===== src/rtl/core_frame_receiver_pkg.sv =====
// Shared sizing constants and receiver state encoding for the core-side
// task dispatch receiver.
package core_frame_receiver_pkg;

  localparam int TM_WIDTH    = 128;
  localparam int INSN_WIDTH  = 16;
  localparam int REG_WIDTH   = 8;
  localparam int FRAME_DEPTH = 8;
  localparam int PC_WIDTH    = 6;

  localparam int SLOTS      = TM_WIDTH / INSN_WIDTH;
  localparam int SLOT_BITS  = $clog2(SLOTS);
  localparam int FRAME_BITS = $clog2(FRAME_DEPTH);
  localparam int CNT_WIDTH  = FRAME_BITS + 1;

  typedef enum logic [1:0] {
    ST_IDLE   = 2'd0,
    ST_LOAD   = 2'd1,
    ST_LAUNCH = 2'd2,
    ST_RUN    = 2'd3
  } rx_state_e;

endpackage


===== src/rtl/core_frame_receiver_if.sv =====
// Scheduler-to-core dispatch bundle: frame stream, R0 init and Ready.
// master = scheduler side, slave = core receiver side.
interface core_frame_receiver_if;
  import core_frame_receiver_pkg::*;

  logic                 Start;
  logic [TM_WIDTH-1:0]  Insn_Data;
  logic                 Init_R0_Vect;
  logic [REG_WIDTH-1:0] Init_R0;
  logic                 Ready;

  modport master (output Start, Insn_Data, Init_R0_Vect, Init_R0, input Ready);
  modport slave  (input Start, Insn_Data, Init_R0_Vect, Init_R0, output Ready);
endinterface


===== src/rtl/core_frame_receiver_frame_buffer.sv =====
// Local instruction frame store: one write port, combinational pc-indexed
// instruction read. Contents are deliberately not reset.
module core_frame_receiver_frame_buffer
  import core_frame_receiver_pkg::*;
(
  input  logic                  clk,
  input  logic                  we,
  input  logic [FRAME_BITS-1:0] waddr,
  input  logic [TM_WIDTH-1:0]   wdata,
  input  logic [PC_WIDTH-1:0]   pc,
  output logic [INSN_WIDTH-1:0] insn
);

  logic [TM_WIDTH-1:0]   frame_mem [FRAME_DEPTH];
  logic [TM_WIDTH-1:0]   rd_frame;
  logic [INSN_WIDTH-1:0] slot_data [SLOTS];

  always_ff @(posedge clk) begin
    if (we) begin
      frame_mem[waddr] <= wdata;
    end
  end

  assign rd_frame = frame_mem[pc[PC_WIDTH-1:SLOT_BITS]];

  // Slot 0 is the least significant instruction of the frame.
  genvar gi;
  generate
    for (gi = 0; gi < SLOTS; gi++) begin : g_slot
      assign slot_data[gi] = rd_frame[gi*INSN_WIDTH +: INSN_WIDTH];
    end
  endgenerate

  assign insn = slot_data[pc[SLOT_BITS-1:0]];

endmodule


===== src/rtl/core_frame_receiver.sv =====
// Core-side receiver: collects a back-to-back frame burst, launches the
// pipeline with the latched R0 init, then holds Ready low until exec_done.
module core_frame_receiver
  import core_frame_receiver_pkg::*;
(
  input  logic                  clk,
  input  logic                  reset,
  core_frame_receiver_if.slave  sched,
  input  logic [PC_WIDTH-1:0]   pc,
  input  logic                  exec_done,
  output logic [CNT_WIDTH-1:0]  frame_cnt,
  output logic                  exec_start,
  output logic                  r0_load,
  output logic [REG_WIDTH-1:0]  r0_value,
  output logic [INSN_WIDTH-1:0] insn,
  output logic                  err_overflow,
  output logic                  err_protocol
);

  localparam logic [CNT_WIDTH-1:0] CNT_FULL = CNT_WIDTH'(FRAME_DEPTH);

  rx_state_e              state_reg;
  logic [CNT_WIDTH-1:0]   frame_cnt_reg;
  logic                   ready_reg;
  logic                   exec_start_reg;
  logic                   r0_load_reg;
  logic [REG_WIDTH-1:0]   r0_value_reg;
  logic                   r0_vect_latch_reg;
  logic [REG_WIDTH-1:0]   r0_latch_reg;
  logic                   err_overflow_reg;
  logic                   err_protocol_reg;

  logic                   buf_we;
  logic [FRAME_BITS-1:0]  buf_waddr;

  always_comb begin
    buf_we    = 1'b0;
    buf_waddr = '0;
    if (sched.Start) begin
      if (state_reg == ST_IDLE) begin
        buf_we = 1'b1;
      end else if (state_reg == ST_LOAD && frame_cnt_reg < CNT_FULL) begin
        buf_we    = 1'b1;
        buf_waddr = frame_cnt_reg[FRAME_BITS-1:0];
      end
    end
  end

  always_ff @(posedge clk or negedge reset) begin
    if (!reset) begin
      state_reg         <= ST_IDLE;
      frame_cnt_reg     <= '0;
      ready_reg         <= 1'b1;
      exec_start_reg    <= 1'b0;
      r0_load_reg       <= 1'b0;
      r0_value_reg      <= '0;
      r0_vect_latch_reg <= 1'b0;
      r0_latch_reg      <= '0;
      err_overflow_reg  <= 1'b0;
      err_protocol_reg  <= 1'b0;
    end else begin
      exec_start_reg <= 1'b0;
      r0_load_reg    <= 1'b0;
      case (state_reg)
        ST_IDLE: begin
          if (sched.Start) begin
            frame_cnt_reg     <= CNT_WIDTH'(1);
            r0_vect_latch_reg <= sched.Init_R0_Vect;
            r0_latch_reg      <= sched.Init_R0;
            state_reg         <= ST_LOAD;
          end
        end
        ST_LOAD: begin
          if (sched.Start) begin
            if (frame_cnt_reg < CNT_FULL) begin
              frame_cnt_reg <= frame_cnt_reg + CNT_WIDTH'(1);
            end else begin
              err_overflow_reg <= 1'b1;
            end
          end else begin
            // First gap cycle closes the burst.
            state_reg      <= ST_LAUNCH;
            ready_reg      <= 1'b0;
            exec_start_reg <= 1'b1;
            r0_load_reg    <= r0_vect_latch_reg;
            r0_value_reg   <= r0_latch_reg;
          end
        end
        ST_LAUNCH: begin
          state_reg <= ST_RUN;
          if (sched.Start) begin
            err_protocol_reg <= 1'b1;
          end
        end
        ST_RUN: begin
          if (sched.Start) begin
            err_protocol_reg <= 1'b1;
          end
          if (exec_done) begin
            state_reg <= ST_IDLE;
            ready_reg <= 1'b1;
          end
        end
        default: begin
          state_reg <= ST_IDLE;
          ready_reg <= 1'b1;
        end
      endcase
    end
  end

  core_frame_receiver_frame_buffer u_frame_buffer (
    .clk   (clk),
    .we    (buf_we),
    .waddr (buf_waddr),
    .wdata (sched.Insn_Data),
    .pc    (pc),
    .insn  (insn)
  );

  assign sched.Ready  = ready_reg;
  assign frame_cnt    = frame_cnt_reg;
  assign exec_start   = exec_start_reg;
  assign r0_load      = r0_load_reg;
  assign r0_value     = r0_value_reg;
  assign err_overflow = err_overflow_reg;
  assign err_protocol = err_protocol_reg;

endmodule


===== src/flat_wrapper.sv =====
// flat-port wrapper written by rule: the top's interface ports become plain ports
module core_frame_receiver_flat import core_frame_receiver_pkg::*;
  (clk, reset, pc, exec_done, frame_cnt, exec_start, r0_load, r0_value, insn, err_overflow, err_protocol, sched_Start, sched_Insn_Data, sched_Init_R0_Vect, sched_Init_R0, sched_Ready);
  core_frame_receiver_if sched_i ();
  input  logic clk;
  input  logic reset;
  input  logic [PC_WIDTH-1:0] pc;
  input  logic exec_done;
  output logic [CNT_WIDTH-1:0] frame_cnt;
  output logic exec_start;
  output logic r0_load;
  output logic [REG_WIDTH-1:0] r0_value;
  output logic [INSN_WIDTH-1:0] insn;
  output logic err_overflow;
  output logic err_protocol;
  input wire logic [$bits(sched_i.Start)-1:0] sched_Start;
  input wire logic [$bits(sched_i.Insn_Data)-1:0] sched_Insn_Data;
  input wire logic [$bits(sched_i.Init_R0_Vect)-1:0] sched_Init_R0_Vect;
  input wire logic [$bits(sched_i.Init_R0)-1:0] sched_Init_R0;
  output wire logic [$bits(sched_i.Ready)-1:0] sched_Ready;
  assign sched_i.Start = sched_Start;
  assign sched_i.Insn_Data = sched_Insn_Data;
  assign sched_i.Init_R0_Vect = sched_Init_R0_Vect;
  assign sched_i.Init_R0 = sched_Init_R0;
  assign sched_Ready = sched_i.Ready;
  core_frame_receiver u_core (.clk(clk), .reset(reset), .sched(sched_i), .pc(pc), .exec_done(exec_done), .frame_cnt(frame_cnt), .exec_start(exec_start), .r0_load(r0_load), .r0_value(r0_value), .insn(insn), .err_overflow(err_overflow), .err_protocol(err_protocol));
endmodule

===== config.mk =====
export PLATFORM = ihp-sg13g2
export DESIGN_NAME = core_frame_receiver_flat
export DESIGN_NICKNAME = d
export VERILOG_FILES = /design/src/rtl/core_frame_receiver_pkg.sv /design/src/rtl/core_frame_receiver_if.sv /design/src/rtl/core_frame_receiver_frame_buffer.sv /design/src/rtl/core_frame_receiver.sv /design/src/flat_wrapper.sv
export SDC_FILE = /design/constraint.sdc
export NUM_CORES = 1
export LEC_CHECK = 0
export ABC_CLOCK_PERIOD_IN_PS = 3100
export BUFFER_PORTS_ARGS = -buffer_cell sg13g2_buf_2
export CELL_PAD_IN_SITES_DETAIL_PLACEMENT = 0
export CELL_PAD_IN_SITES_GLOBAL_PLACEMENT = 1
export CORE_MARGIN = 24
export CORE_UTILIZATION = 50
export CTS_BUF_LIST = sg13g2_buf_2
export CTS_CLUSTER_DIAMETER = 40
export CTS_CLUSTER_SIZE = 8
export DETAILED_ROUTE_END_ITERATION = 7
export GPL_TIMING_DRIVEN = 0
export HOLD_SLACK_MARGIN = 0.02
export PLACE_DENSITY = 0.79
export SYNTH_ARGS = -nofsm -noshare
export SYNTH_HDL_FRONTEND = slang
export SYNTH_SLANG_ARGS = --single-unit

===== constraint.sdc =====
create_clock -name clk -period 3.1 [get_ports clk]
set_clock_uncertainty 0.2 [all_clocks]
set_input_delay 0.31 -clock clk [delete_from_list [all_inputs] [get_ports clk]]
set_output_delay 0.31 -clock clk [all_outputs]
set_load 0.02 [all_outputs]

Yosys cells after proc, flatten, opt, wreduce, memory -nomap -nowiden
Memories as Yosys holds them, arrays and structs flattened.
Index checks and enable logic that the tools add are counted.
{"block": "totals", "ff_bits": 28, "ram_bits": 1024, "inputBits": 147, "out_inout_bits": 33, "word_cells": 63, "n_memories": 1}
{"name": "u_core.u_frame_buffer.frame_mem", "words": 8, "width": 128, "rd": 1, "rd_clocked_by_memory_dff": 0, "write_ports": 1, "line": "core_frame_receiver_frame_buffer.sv:14", "rtl": "logic [TM_WIDTH-1:0] frame_mem [FRAME_DEPTH];"}
{"block": "op_classes", "addsub": 1, "n_lt_le_gt_ge": 2, "n_eq_ne": 8, "muxes": 26, "bitwise": 3, "n_reduce_logical": 12}
{"operator": "16-bit binary-select mux with 3-bit select", "n": 1}
{"operator": "16-bit 2-to-1 mux", "n": 2}
{"operator": "4-bit 2-to-1 mux", "n": 3}
{"operator": "1-bit 2-to-1 mux", "n": 11}
{"operator": "2-bit != test, second input constant", "n": 5}
{"operator": "3-bit 2-to-1 mux", "n": 3}
{"operator": "3-bit AND reduction", "n": 3}
{"operator": "2-bit case mux with 4 select lines", "n": 1}
{"operator": "4-bit case mux with 2 select lines", "n": 1}
{"operator": "2-bit 2-to-1 mux", "n": 3}
{"operator": "2-bit AND reduction", "n": 3}
{"operator": "4-bit by 1-bit adder with 4-bit output, second input constant", "n": 1}
{"operator": "2-bit == test, second input constant", "n": 2}
{"operator": "4-bit >= comparator, second input constant", "n": 1}
{"operator": "4-bit < comparator, second input constant", "n": 1}
{"operator": "3-bit NOT with 4-bit output", "n": 1}
{"operator": "4-bit AND reduction", "n": 1}
{"operator": "2-bit nonzero test", "n": 2}
{"operator": "2-bit by 1-bit == test with 1-bit output, second input constant", "n": 1}
{"operator": "2-bit zero test", "n": 1}
{"operator": "1-bit NOT", "n": 2}
{"operator": "1-bit case mux with 2 select lines", "n": 1}
{"operator": "2-bit OR reduction", "n": 1}
{"operator": "1-bit logical AND", "n": 1}

Logic depth before layout (Yosys ltp)
Gate-level depths: netlist of the first run.
{"block": "logic_depth", "depth_word": 7, "depth_mapped": 11, "mapped_depth_nobuf": 6}

By module
From an unflattened synthesis of the first run, not the netlist that was laid out.
{"block": "hier_totals", "cells_unflattened": 2996, "area_unflattened_um2": 88534.3}
{"mod": "core_frame_receiver_frame_buffer", "n_inst": 1, "cells_per_inst": 2910, "area_each_um2": 86406.0, "seq_area_each_um2": 50164.5}
{"mod": "core_frame_receiver", "n_inst": 1, "cells_per_inst": 86, "area_each_um2": 2128.3, "seq_area_each_um2": 1371.7}

Worst setup path after synthesis of the first run
OpenSTA, ideal clock, no wires.
{"block": "synth_timing", "path_type": "input -> output", "startpoint": "in pc[5]", "endpoint": "out insn[7]", "arrival_time_ns": 1.444, "required_ns": 2.590, "slack_ns": 1.146, "cell_stages": 7, "path_buffers": 3, "cell_sequence": "buf_4 -> buf_4 -> buf_2 -> mux4_1 -> mux4_1 -> a22oi_1 -> nand2_1"}
{"block": "synth_via", "elab_chain_len": 4}
{"item": "start, declared", "line": "flat_wrapper.sv:7", "rtl": "input logic [PC_WIDTH-1:0] pc;"}
{"item": "memory 8 x 128 bit"}
{"item": "16-bit binary-select mux with 3-bit select", "line": "core_frame_receiver_frame_buffer.sv:34", "rtl": "assign insn = slot_data[pc[SLOT_BITS-1:0]];"}
{"item": "16-bit 2-to-1 mux (implied by the code) (2 in series)", "line": "core_frame_receiver_frame_buffer.sv:34"}
{"item": "end, declared", "line": "flat_wrapper.sv:13", "rtl": "output logic [INSN_WIDTH-1:0] insn;"}
No other way between the ends. The select of a mux whose other input is x is not followed.

Worst setup path after layout of the first run
{"block": "layout_timing", "startpoint": "in pc[3]", "endpoint": "out insn[11]"}
The elaborated chain is that of the path after synthesis.

==> results.json, run 1 <==
{
  "synth_seq_cells": 1052,
  "path_clk_slew_ns": 0.07,
  "drv_slew": 0,
  "hold_viol": 0,
  "worst-path-max-fanout": 8,
  "fin_area_sq_um": 108000,
  "critPathArrivalTime_ns": 2.64,
  "critPathSlowestCell": "o21ai_1",
  "whs_endpoint": "u_core.r0_load$_DFF_PN0_",
  "crit_type": "input port to output pin",
  "muxShareOfSynthArea": 0.331,
  "gr-total-overflow": 0,
  "drt-total-wl_um": 246000,
  "max_slew_margin": 0.778,
  "synth_comb_area_leader": "multiplexers",
  "netlist-cell-type-count": 34,
  "start_util": 0.508,
  "seq_area_frac_synth": 0.579,
  "ir_drop_mv": 6.47,
  "dpl_worst_slack_ns": -2.03,
  "fin_nets": 5043,
  "worst_hold_path_type": "flip-flop to flip-flop",
  "nFillCells": 8189,
  "drt_first_pass_iters": 5,
  "routedWlPerCell_um": 48.5,
  "endpoint_kind": "output pin",
  "path_cells": "buf_8, buf_4, buf_4, buf_4, buf_2, buf_2, mux4_1, o21ai_1, a22oi_1, o21ai_1, o21ai_1, buf_2",
  "die_w_um": 470,
  "dpl.cell_count": 4353,
  "drt-initial-drc-count": 2314,
  "cts_buffers": 258,
  "worstMarginPinSlew_ns": 0.556,
  "synth_area_leader_cell": "dfrbpq_1",
  "gp_congestion": 0.520,
  "worstHoldStart": "u_core.r0_vect_latch_reg$_DFFE_PN0P_",
  "synth_cells": 3085,
  "violations": "max-fanout violations, negative setup slack",
  "yosys-top-cells-count": "mux2_1 (1,074), dfrbpq_1 (1,052), mux4_1 (261)",
  "h-tree-depth": 5,
  "period_share": 1.02,
  "vias": 31477,
  "avgViaCountPerCell": 6.21,
  "track_usage": 0.140,
  "grt_start_max_net_pins": 17,
  "area_growth_pct": 21.2,
  "drc": 0,
  "outcome": "complete, but fails checks",
  "critPathLaunchType": "input port",
  "drv_fanout": 1,
  "rsz0062_at_grt": "false",
  "placed_area_sq_um": 98200,
  "synth_flop_cell": "dfrbpq_1",
  "startpoint": "pc[3]",
  "die-area_sq_um": 221000,
  "reg2reg_setup_slack_ns": 0.47,
  "avgSynthCellArea_sq_um": 28.8,
  "cts_root_buffer": "buf_2",
  "hpwl_um": 187000,
  "pwr_density_cell_nw_per_um2": 396,
  "port_buffers": 44,
  "rr_endpoint": "u_core.u_frame_buffer.frame_mem[3][119]$_DFFE_PP_",
  "netlist_area_sq_um": 89000,
  "clock_latency_ns": 0.80,
  "io_pins": 180,
  "seqCellArea_sq_um": 51500,
  "drive_above_1_share": 0.149,
  "cts_num_sinks": 1052,
  "first_global_vias": 32718,
  "period_needed_ns": 3.15,
  "crit_required_ns": 2.59,
  "setup_slack_ns": -0.0472,
  "cpLargestDelayFamily": "buffers and inverters",
  "r2r-start": "u_core.frame_cnt[3]$_DFFE_PN0P_",
  "drv_cap": 0,
  "yosys.area_share.xor_xnor": 0,
  "worstHoldPathCells": 1,
  "die_h_um": 470,
  "slowest_delay_ns": 0.38,
  "cts_tree": "done",
  "post-synth-top-count-cell": "mux2_1",
  "largest_reg_flops": 1024,
  "worst-r2r-cell-count": 11,
  "ys_warn_count": 1,
  "netlist_top_cells_area": "dfrbpq_1 (58%), mux2_1 (22%), mux4_1 (11%)",
  "multi_input_area_sq_um": 32600,
  "fmax_mhz": 318,
  "yosys.area_share.simple": 0.0189,
  "antenna_left": 0,
  "setup_viol": 1,
  "finalNonFillerCells": 5072,
  "worst-path-buf-inv": 7,
  "cts_buffer_depth": 4,
  "setup_tns_ns": -0.0472,
  "synth_compound_area_frac": 0.0155,
  "post-cts-setup-buffer-count": 0,
  "synth_top_area_share": 0.579,
  "rows": 110,
  "core_sq_um": 175000,
  "antenna_found_initial": 5,
  "nWellTaps": 0,
  "grt_pass1_wl_um": 327000,
  "p_leak_nw": 4980
}
## layout by cell type, fill, tap and decap left out, drive strengths merged
cell,synthesis,layout
o21ai,49,49
inv,11,171
dlygate4sd3,0,283
buf,359,877
or3,1,1
nor2,29,29
a21o,3,3
mux2,1074,1074
nor3,32,32
dfrbpq,1052,1052
tiehi,1,1024
a221oi,9,9
nand2b,23,23
antennanp,0,3
and2,19,19
or4,1,1
nand2,36,36
nor2b,6,6
nor4,9,9
a22oi,49,49
nand3b,4,4
or2,6,6
nand3,22,22
mux4,261,261
a21oi,26,26
nand4,3,3
## through the flow
stage          power [mW]  utilization  hold WS (ns)
3_3_place_gp         36.1        0.552        0.0601
6_report             42.7        0.615        0.0844
4_1_cts              42.4        0.614        0.0852
3_5_place_dp         36.6        0.561        0.0647
2_1_floorplan        33.6            -        0.0541
5_1_grt              44.0        0.615        0.0725
## area by class of cell
cell class,instances,area share
Clock inverter,160,0.0125
Inverter,11,0.000690
Multi-Input combinational cell,1662,0.302
Timing Repair Buffer,528,0.0677
Antenna cell,3,0.000151
Sequential cell,1052,0.478
Buffer,359,0.0466
Tie cell,1024,0.0689
Clock buffer,273,0.0230
## worst register-to-register path: cells and delay by family, from the launching register on
family	cells	stage delay [ns]
buf+inv	8	1.64
flops	1	0.24
mux	1	0.24
simple gates	2	0.21
## metal layers
metal | share of wire | routed length, um | GRT usage | vias to the layer above
Metal1 | - | - | - | 15246
Metal2 | 0.49 | 119000 | 0.318 | 15139
Metal3 | 0.46 | 113000 | 0.236 | 1001
Metal4 | 0.045 | 11000 | 0.0114 | 91
Metal5 | 0.010 | 2520 | 0.00366 | -
## repair_timing
item,in CTS,in global routing
hold endpoints to repair,1080,0
hold buffers,283,0
pin swaps,15,10
gates resized for setup,190,36
endpoints found under the setup margin,16,11
## worst max-delay path by stage
stage / slack, ns / to / cells after the start
after floorplan: 1.15 / insn[7] / 7
after global placement: -0.20 / insn[11] / 8
after detailed placement: -2.03 / insn[9] / 14
after CTS: -0.004 / insn[9] / 14
after global routing: 0.001 / insn[13] / 11
final: -0.05 / insn[11] / 12
## logic make-up after synthesis
family / Yosys count
compound gates: 136
buf+inv: 370
flops: 1052
mux: 1335
other cells: 1
simple gates: 191
## report_power, final
group	switching, mW	internal (mW)
logic	3.61	5.37
registers	1.93	25.8
clock network	3.84	2.09
total	9.38	33.3
No activity file was read; power rests on OpenSTA's default activity.
==> run 2, diff against run 1 <==
--- a/config.mk
+++ b/config.mk
@@ -6,9 +6,10 @@
 export NUM_CORES = 1
 export LEC_CHECK = 0
 export ABC_CLOCK_PERIOD_IN_PS = 3100
-export BUFFER_PORTS_ARGS = -buffer_cell sg13g2_buf_2
+export BUFFER_PORTS_ARGS = -buffer_cell sg13g2_buf_4
 export CELL_PAD_IN_SITES_DETAIL_PLACEMENT = 0
 export CELL_PAD_IN_SITES_GLOBAL_PLACEMENT = 1
+export CORE_ASPECT_RATIO = 0.7
 export CORE_MARGIN = 24
 export CORE_UTILIZATION = 50
 export CTS_BUF_LIST = sg13g2_buf_2
==> results.json, run 2 (synthesis gave the netlist of run 1 again) <==
{
  "drc": 0,
  "worstMarginPinSlew_ns": 0.642,
  "crit_required_ns": 2.59,
  "period_share": 0.998,
  "hold_viol": 0,
  "routedWlPerCell_um": 50.6,
  "die_h_um": 401,
  "cts_root_buffer": "buf_2",
  "placed_area_sq_um": 98500,
  "fin_nets": 5008,
  "p_leak_nw": 5010,
  "drv_slew": 0,
  "cts_buffer_depth": 4,
  "drt-total-wl_um": 252000,
  "core_sq_um": 175000,
  "port_buffers": 44,
  "nFillCells": 8283,
  "critPathLaunchType": "input port",
  "die_w_um": 552,
  "antenna_left": 0,
  "drive_above_1_share": 0.134,
  "start_util": 0.508,
  "totalPowerFinal_mw": 42.3,
  "final_common_cell": "mux2_1",
  "clock_latency_ns": 0.84,
  "antenna_found_initial": 2,
  "cts_num_sinks": 1052,
  "worst-path-max-fanout": 8,
  "setup_viol": 0,
  "setup_tns_ns": 0,
  "period_needed_ns": 3.09,
  "drt-initial-drc-count": 2108,
  "grt_start_max_net_pins": 17,
  "grt_pass1_wl_um": 333000,
  "diodes": 0,
  "io_pins": 180,
  "reg2reg_setup_slack_ns": 0.38,
  "drv_fanout": 1,
  "setup_slack_ns": 0.00673,
  "crit_type": "input port to output pin",
  "hpwl_um": 193000,
  "h-tree-depth": 5,
  "worst_hold_path_type": "flip-flop to flip-flop",
  "fmax_mhz": 323,
  "pwr_density_cell_nw_per_um2": 395,
  "rsz0062_at_grt": "true",
  "cts_buffers": 218,
  "path_clk_slew_ns": 0.08,
  "wl_metal2_um": 107000,
  "die-area_sq_um": 221000,
  "area_growth_pct": 20.5,
  "fin_area_sq_um": 107000,
  "endpoint_kind": "output pin",
  "ir_drop_mv": 8.19,
  "dpl_worst_slack_ns": -2.27,
  "drt_first_pass_iters": 5,
  "avgViaCountPerCell": 6.21,
  "track_usage": 0.144,
  "gr-total-overflow": 0,
  "drv_cap": 0,
  "final_cell_mix": "mux2_1 (1,074), dfrbpq_1 (1,050), tiehi (1,024), buf_2 (295), dlygate4sd3_1 (287)",
  "critPathArrivalTime_ns": 2.58,
  "rows": 92,
  "largest_reg_flops": 1024,
  "routed-wl-metal3_um": 129000,
  "max_slew_margin": 0.744,
  "violations": "max-fanout violations",
  "wl_metal4_um": 11500,
  "multi_input_area_sq_um": 32500,
  "outcome": "complete, but fails checks",
  "vias": 30924,
  "cts_tree": "done",
  "first_global_vias": 32839,
  "gp_congestion": 0.531,
  "seqCellArea_sq_um": 51500,
  "nWellTaps": 0
}
## run 2: report_power, final
group | internal, mW | switching, mW
clock network | 1.71 | 3.64
logic | 5.48 | 3.76
registers | 25.8 | 1.96
total | 32.9 | 9.36
## run 2: final timing paths
check	from	endpoint	depth (start not counted)
min in group asynchronous	reset	u_core.r0_value[0]$_DFFE_PN0P_	4
hold reg to reg	u_core.r0_vect_latch_reg$_DFFE_PN0P_	u_core.r0_load$_DFF_PN0_	1
setup reg to reg	u_core.state_reg[1]$_DFFE_PN0P_	u_core.u_frame_buffer.frame_mem[3][120]$_DFFE_PP_	11
hold / removal	u_core.r0_vect_latch_reg$_DFFE_PN0P_	u_core.r0_load$_DFF_PN0_	1
max in group asynchronous	reset	u_core.r0_latch_reg[5]$_DFFE_PN0P_	6
setup / recovery	pc[0]	insn[1]	12
## run 2: layer usage
| layer | global-route usage | part of all wire | vias up |
|---|---|---|---|
| Metal5 | 0.0104 | 0.021 | - |
| Metal3 | 0.269 | 0.51 | 921 |
| Metal2 | 0.285 | 0.42 | 14794 |
| Metal4 | 0.0130 | 0.046 | 102 |
| Metal1 | - | - | 15107 |
## run 2: layout make-up
cell class / instances / share of cell area
plain buffers: 359 / 0.0471
clock buffers: 227 / 0.0192
clock inverters: 114 / 0.00885
inverters: 11 / 0.000694
multi-input cells: 1662 / 0.304
flip-flops and latches: 1052 / 0.481
tie cells: 1024 / 0.0693
repair buffers: 533 / 0.0706
## run 2: through the flow
step	util	std cells	hold WS [ns]
finish	0.612	4982	0.101
global route	0.612	4982	0.0819
CTS	0.610	4981	0.104
detailed placement	0.562	4353	0.0819
global placement	0.554	4152	0.0697
floorplan	-	4108	0.0541
## run 2: repair_timing
item                                    in CTS  in global routing
pin swaps                                   11                 11
gates resized for setup                    178                 31
setup buffers                                0                  1
cloned                                       0                  0
hold buffers                               287                  0
endpoints found under the hold margin     1080                  0
endpoints found under the setup margin      16                 12
## run 2: worst max-delay path: stages
cell and delay [ns]:
buf_2 0.09, buf_2 0.15, buf_4 0.22, buf_2 0.24, buf_4 0.24, buf_4 0.17
buf_2 0.22, o21ai_1 0.11, a22oi_1 0.20, nand3_1 0.27, nand2_1 0.19, buf_4 0.15
==> run 3, diff against run 2 <==
==> constraint.sdc (replaced) <==
create_clock -name clk -period 3.1 [get_ports clk]
set_clock_uncertainty 0.2 [all_clocks]
set_input_delay 0.155 -clock clk [delete_from_list [all_inputs] [get_ports clk]]
set_output_delay 0.155 -clock clk [all_outputs]
set_load 0.02 [all_outputs]
==> results.json, run 3 (synthesis gave the netlist of run 1 again) <==
{
  "cts_buffers": 218,
  "worst-path-max-fanout": 8,
  "worstMarginPinSlew_ns": 0.654,
  "routedWlPerCell_um": 50.5,
  "path_clk_slew_ns": 0.08,
  "core_sq_um": 175000,
  "crit_path_end": "insn[8]",
  "final_common_cell": "mux2_1",
  "switchingPower_mw": 9.33,
  "cts_tree": "done",
  "start_util": 0.508,
  "wl_metal4_um": 11300,
  "diodes": 0,
  "nFillCells": 8312,
  "rsz0062_at_grt": "false",
  "fmax_mhz": 325,
  "antenna_left": 0,
  "internal-power_mw": 32.9,
  "hold_viol": 0,
  "track_usage": 0.144,
  "largest_reg_flops": 1024,
  "hpwl_um": 193000,
  "crit_required_ns": 2.74,
  "period_needed_ns": 3.08,
  "cts_num_sinks": 1052,
  "pwr-share-seq": 0.656,
  "worst-path-stages": 14,
  "drt_first_pass_iters": 5,
  "slowest_delay_ns": 0.31,
  "p_leak_nw": 5020,
  "routed-wl-metal3_um": 128000,
  "reg2reg_setup_slack_ns": 0.42,
  "drive_above_1_share": 0.130,
  "port_buffers": 44,
  "clkPwrFrac": 0.126,
  "setup_tns_ns": 0,
  "cts_buffer_depth": 4,
  "critPathArrivalTime_ns": 2.72,
  "die-area_sq_um": 221000,
  "final_cell_mix": "mux2_1 (1,074), dfrbpq_1 (1,052), tiehi (1,024), buf_2 (320), dlygate4sd3_1 (298)",
  "cpLargestDelayFamily": "buffers and inverters",
  "post-cts-setup-buffer-count": 0,
  "crit_type": "input port to output pin",
  "clock_latency_ns": 0.85,
  "area_growth_pct": 20.1,
  "violations": "max-fanout violations",
  "io_pins": 180,
  "outcome": "complete, but fails checks",
  "worst_hold_path_type": "flip-flop to flip-flop",
  "avgViaCountPerCell": 6.22,
  "path_cells": "buf_8, buf_2, buf_8, buf_4, inv_2, buf_2, buf_2, buf_2, buf_4, a21oi_1, o21ai_1, a22oi_1, nand2_1, buf_4",
  "critPathLaunchType": "input port",
  "vias": 31054,
  "wl_metal2_um": 107000,
  "fin_nets": 5018,
  "drt-initial-drc-count": 2237,
  "die_h_um": 401,
  "setup_viol": 0,
  "pwr_density_cell_nw_per_um2": 396,
  "grt_start_max_net_pins": 17,
  "endpoint_kind": "output pin",
  "grt_pass1_wl_um": 333000,
  "drv_slew": 0,
  "power_switching_share": 0.221,
  "rr_endpoint": "u_core.u_frame_buffer.frame_mem[4][122]$_DFFE_PP_",
  "worst-r2r-cell-count": 13,
  "cts_root_buffer": "buf_2",
  "drt-total-wl_um": 252000,
  "die_w_um": 552,
  "startpoint": "pc[3]",
  "comb_power_share": 0.218,
  "worst-path-buf-inv": 10,
  "totalPowerFinal_mw": 42.3,
  "first_global_vias": 32852,
  "drv_cap": 0,
  "drv_fanout": 1,
  "gp_congestion": 0.531,
  "drc": 0,
  "nWellTaps": 0,
  "critPathSlowestCell": "o21ai_1",
  "ir_drop_mv": 8.28,
  "antenna_found_initial": 2,
  "max_slew_margin": 0.739,
  "crit_path_frequent_cell": "buf_2",
  "h-tree-depth": 5,
  "period_share": 0.993,
  "rows": 92,
  "r2r-start": "u_core.state_reg[1]$_DFFE_PN0P_",
  "gr-total-overflow": 0
}
## run 3: cell count changes in the layout (fill, tap and decap cells not counted), moves of 3 or more
cell / delta
buf_8: -28
buf_2: +25
dlygate4sd3_1: +11
buf_1: +8
nand2_1: +4
nand2_2: -4
buf_16: -3
buf_4: -3
## run 3: worst reg2reg max path: cells and delay by family (launching register included)
| kind | cells | stage delay (ns) |
|---|---|---|
| muxes | 1 | 0.26 |
| DFF | 1 | 0.19 |
| and+or+nand+nor | 4 | 0.46 |
| buffers and inverters | 8 | 1.45 |
## run 3: cell type report
cell class | count | area, sq um | area share
Buffer | 359 | 4890 | 0.0457
Clock buffer | 227 | 2060 | 0.0193
Clock inverter | 114 | 949 | 0.00888
Inverter | 11 | 70.8 | 0.000663
Multi-Input combinational cell | 1662 | 32500 | 0.304
Sequential cell | 1052 | 51500 | 0.483
Tie cell | 1024 | 7430 | 0.0696
Timing Repair Buffer | 543 | 7360 | 0.0689
## run 3: routing by layer
metal	track usage	share of wire
Metal5	0.0111	0.023
Metal4	0.0117	0.045
Metal3	0.268	0.51
Metal2	0.286	0.42
## run 3: worst min path at each step
stage	start	slack, ns	end	depth (start not counted)
floorplan	reset	0.05	u_core.err_overflow$_DFFE_PN0P_	0
detailed placement	u_core.err_protocol$_DFFE_PN0P_	0.08	u_core.err_protocol$_DFFE_PN0P_	1
CTS	exec_done	0.05	u_core.state_reg[1]$_DFFE_PN0P_	5
global placement	u_core.r0_vect_latch_reg$_DFFE_PN0P_	0.07	u_core.r0_load$_DFF_PN0_	1
finish	u_core.r0_vect_latch_reg$_DFFE_PN0P_	0.1	u_core.r0_load$_DFF_PN0_	1
global route	sched_Insn_Data[64]	0.02	u_core.u_frame_buffer.frame_mem[5][64]$_DFFE_PP_	4
## run 3: timing repair
item | 4_1_cts | 5_1_grt
gates resized for setup | 101 | 22
cloned | 0 | 0
pin swaps | 8 | 11
hold endpoints to repair | 1080 | 20
hold buffers | 289 | 9
setup endpoints to repair | 16 | 11
## run 3: power by group through the flow
stage,Clock (mW),Combinational [mW],Sequential (mW)
after global routing,5.77,9.66,28.0
after detailed placement,0,8.67,28.1
after floorplan,0,6.25,27.4
after global placement,0,8.29,28.0
after CTS,5.22,9.06,27.6
final,5.34,9.22,27.7
## run 3: metrics by stage
step / instance area (sq um) / util / hold WS, ns / setup WS, ns / std cells
after floorplan: 96400 / - / 0.0520 / 1.46 / 4108
after global routing: 107000 / 0.609 / 0.0223 / 0.000696 / 4992
after CTS: 107000 / 0.608 / 0.0512 / -0.00994 / 4983
after detailed placement: 98500 / 0.562 / 0.0819 / -1.96 / 4353
after global placement: 97000 / 0.554 / 0.0697 / 0.195 / 4152
final: 107000 / 0.609 / 0.0950 / 0.0214 / 4992
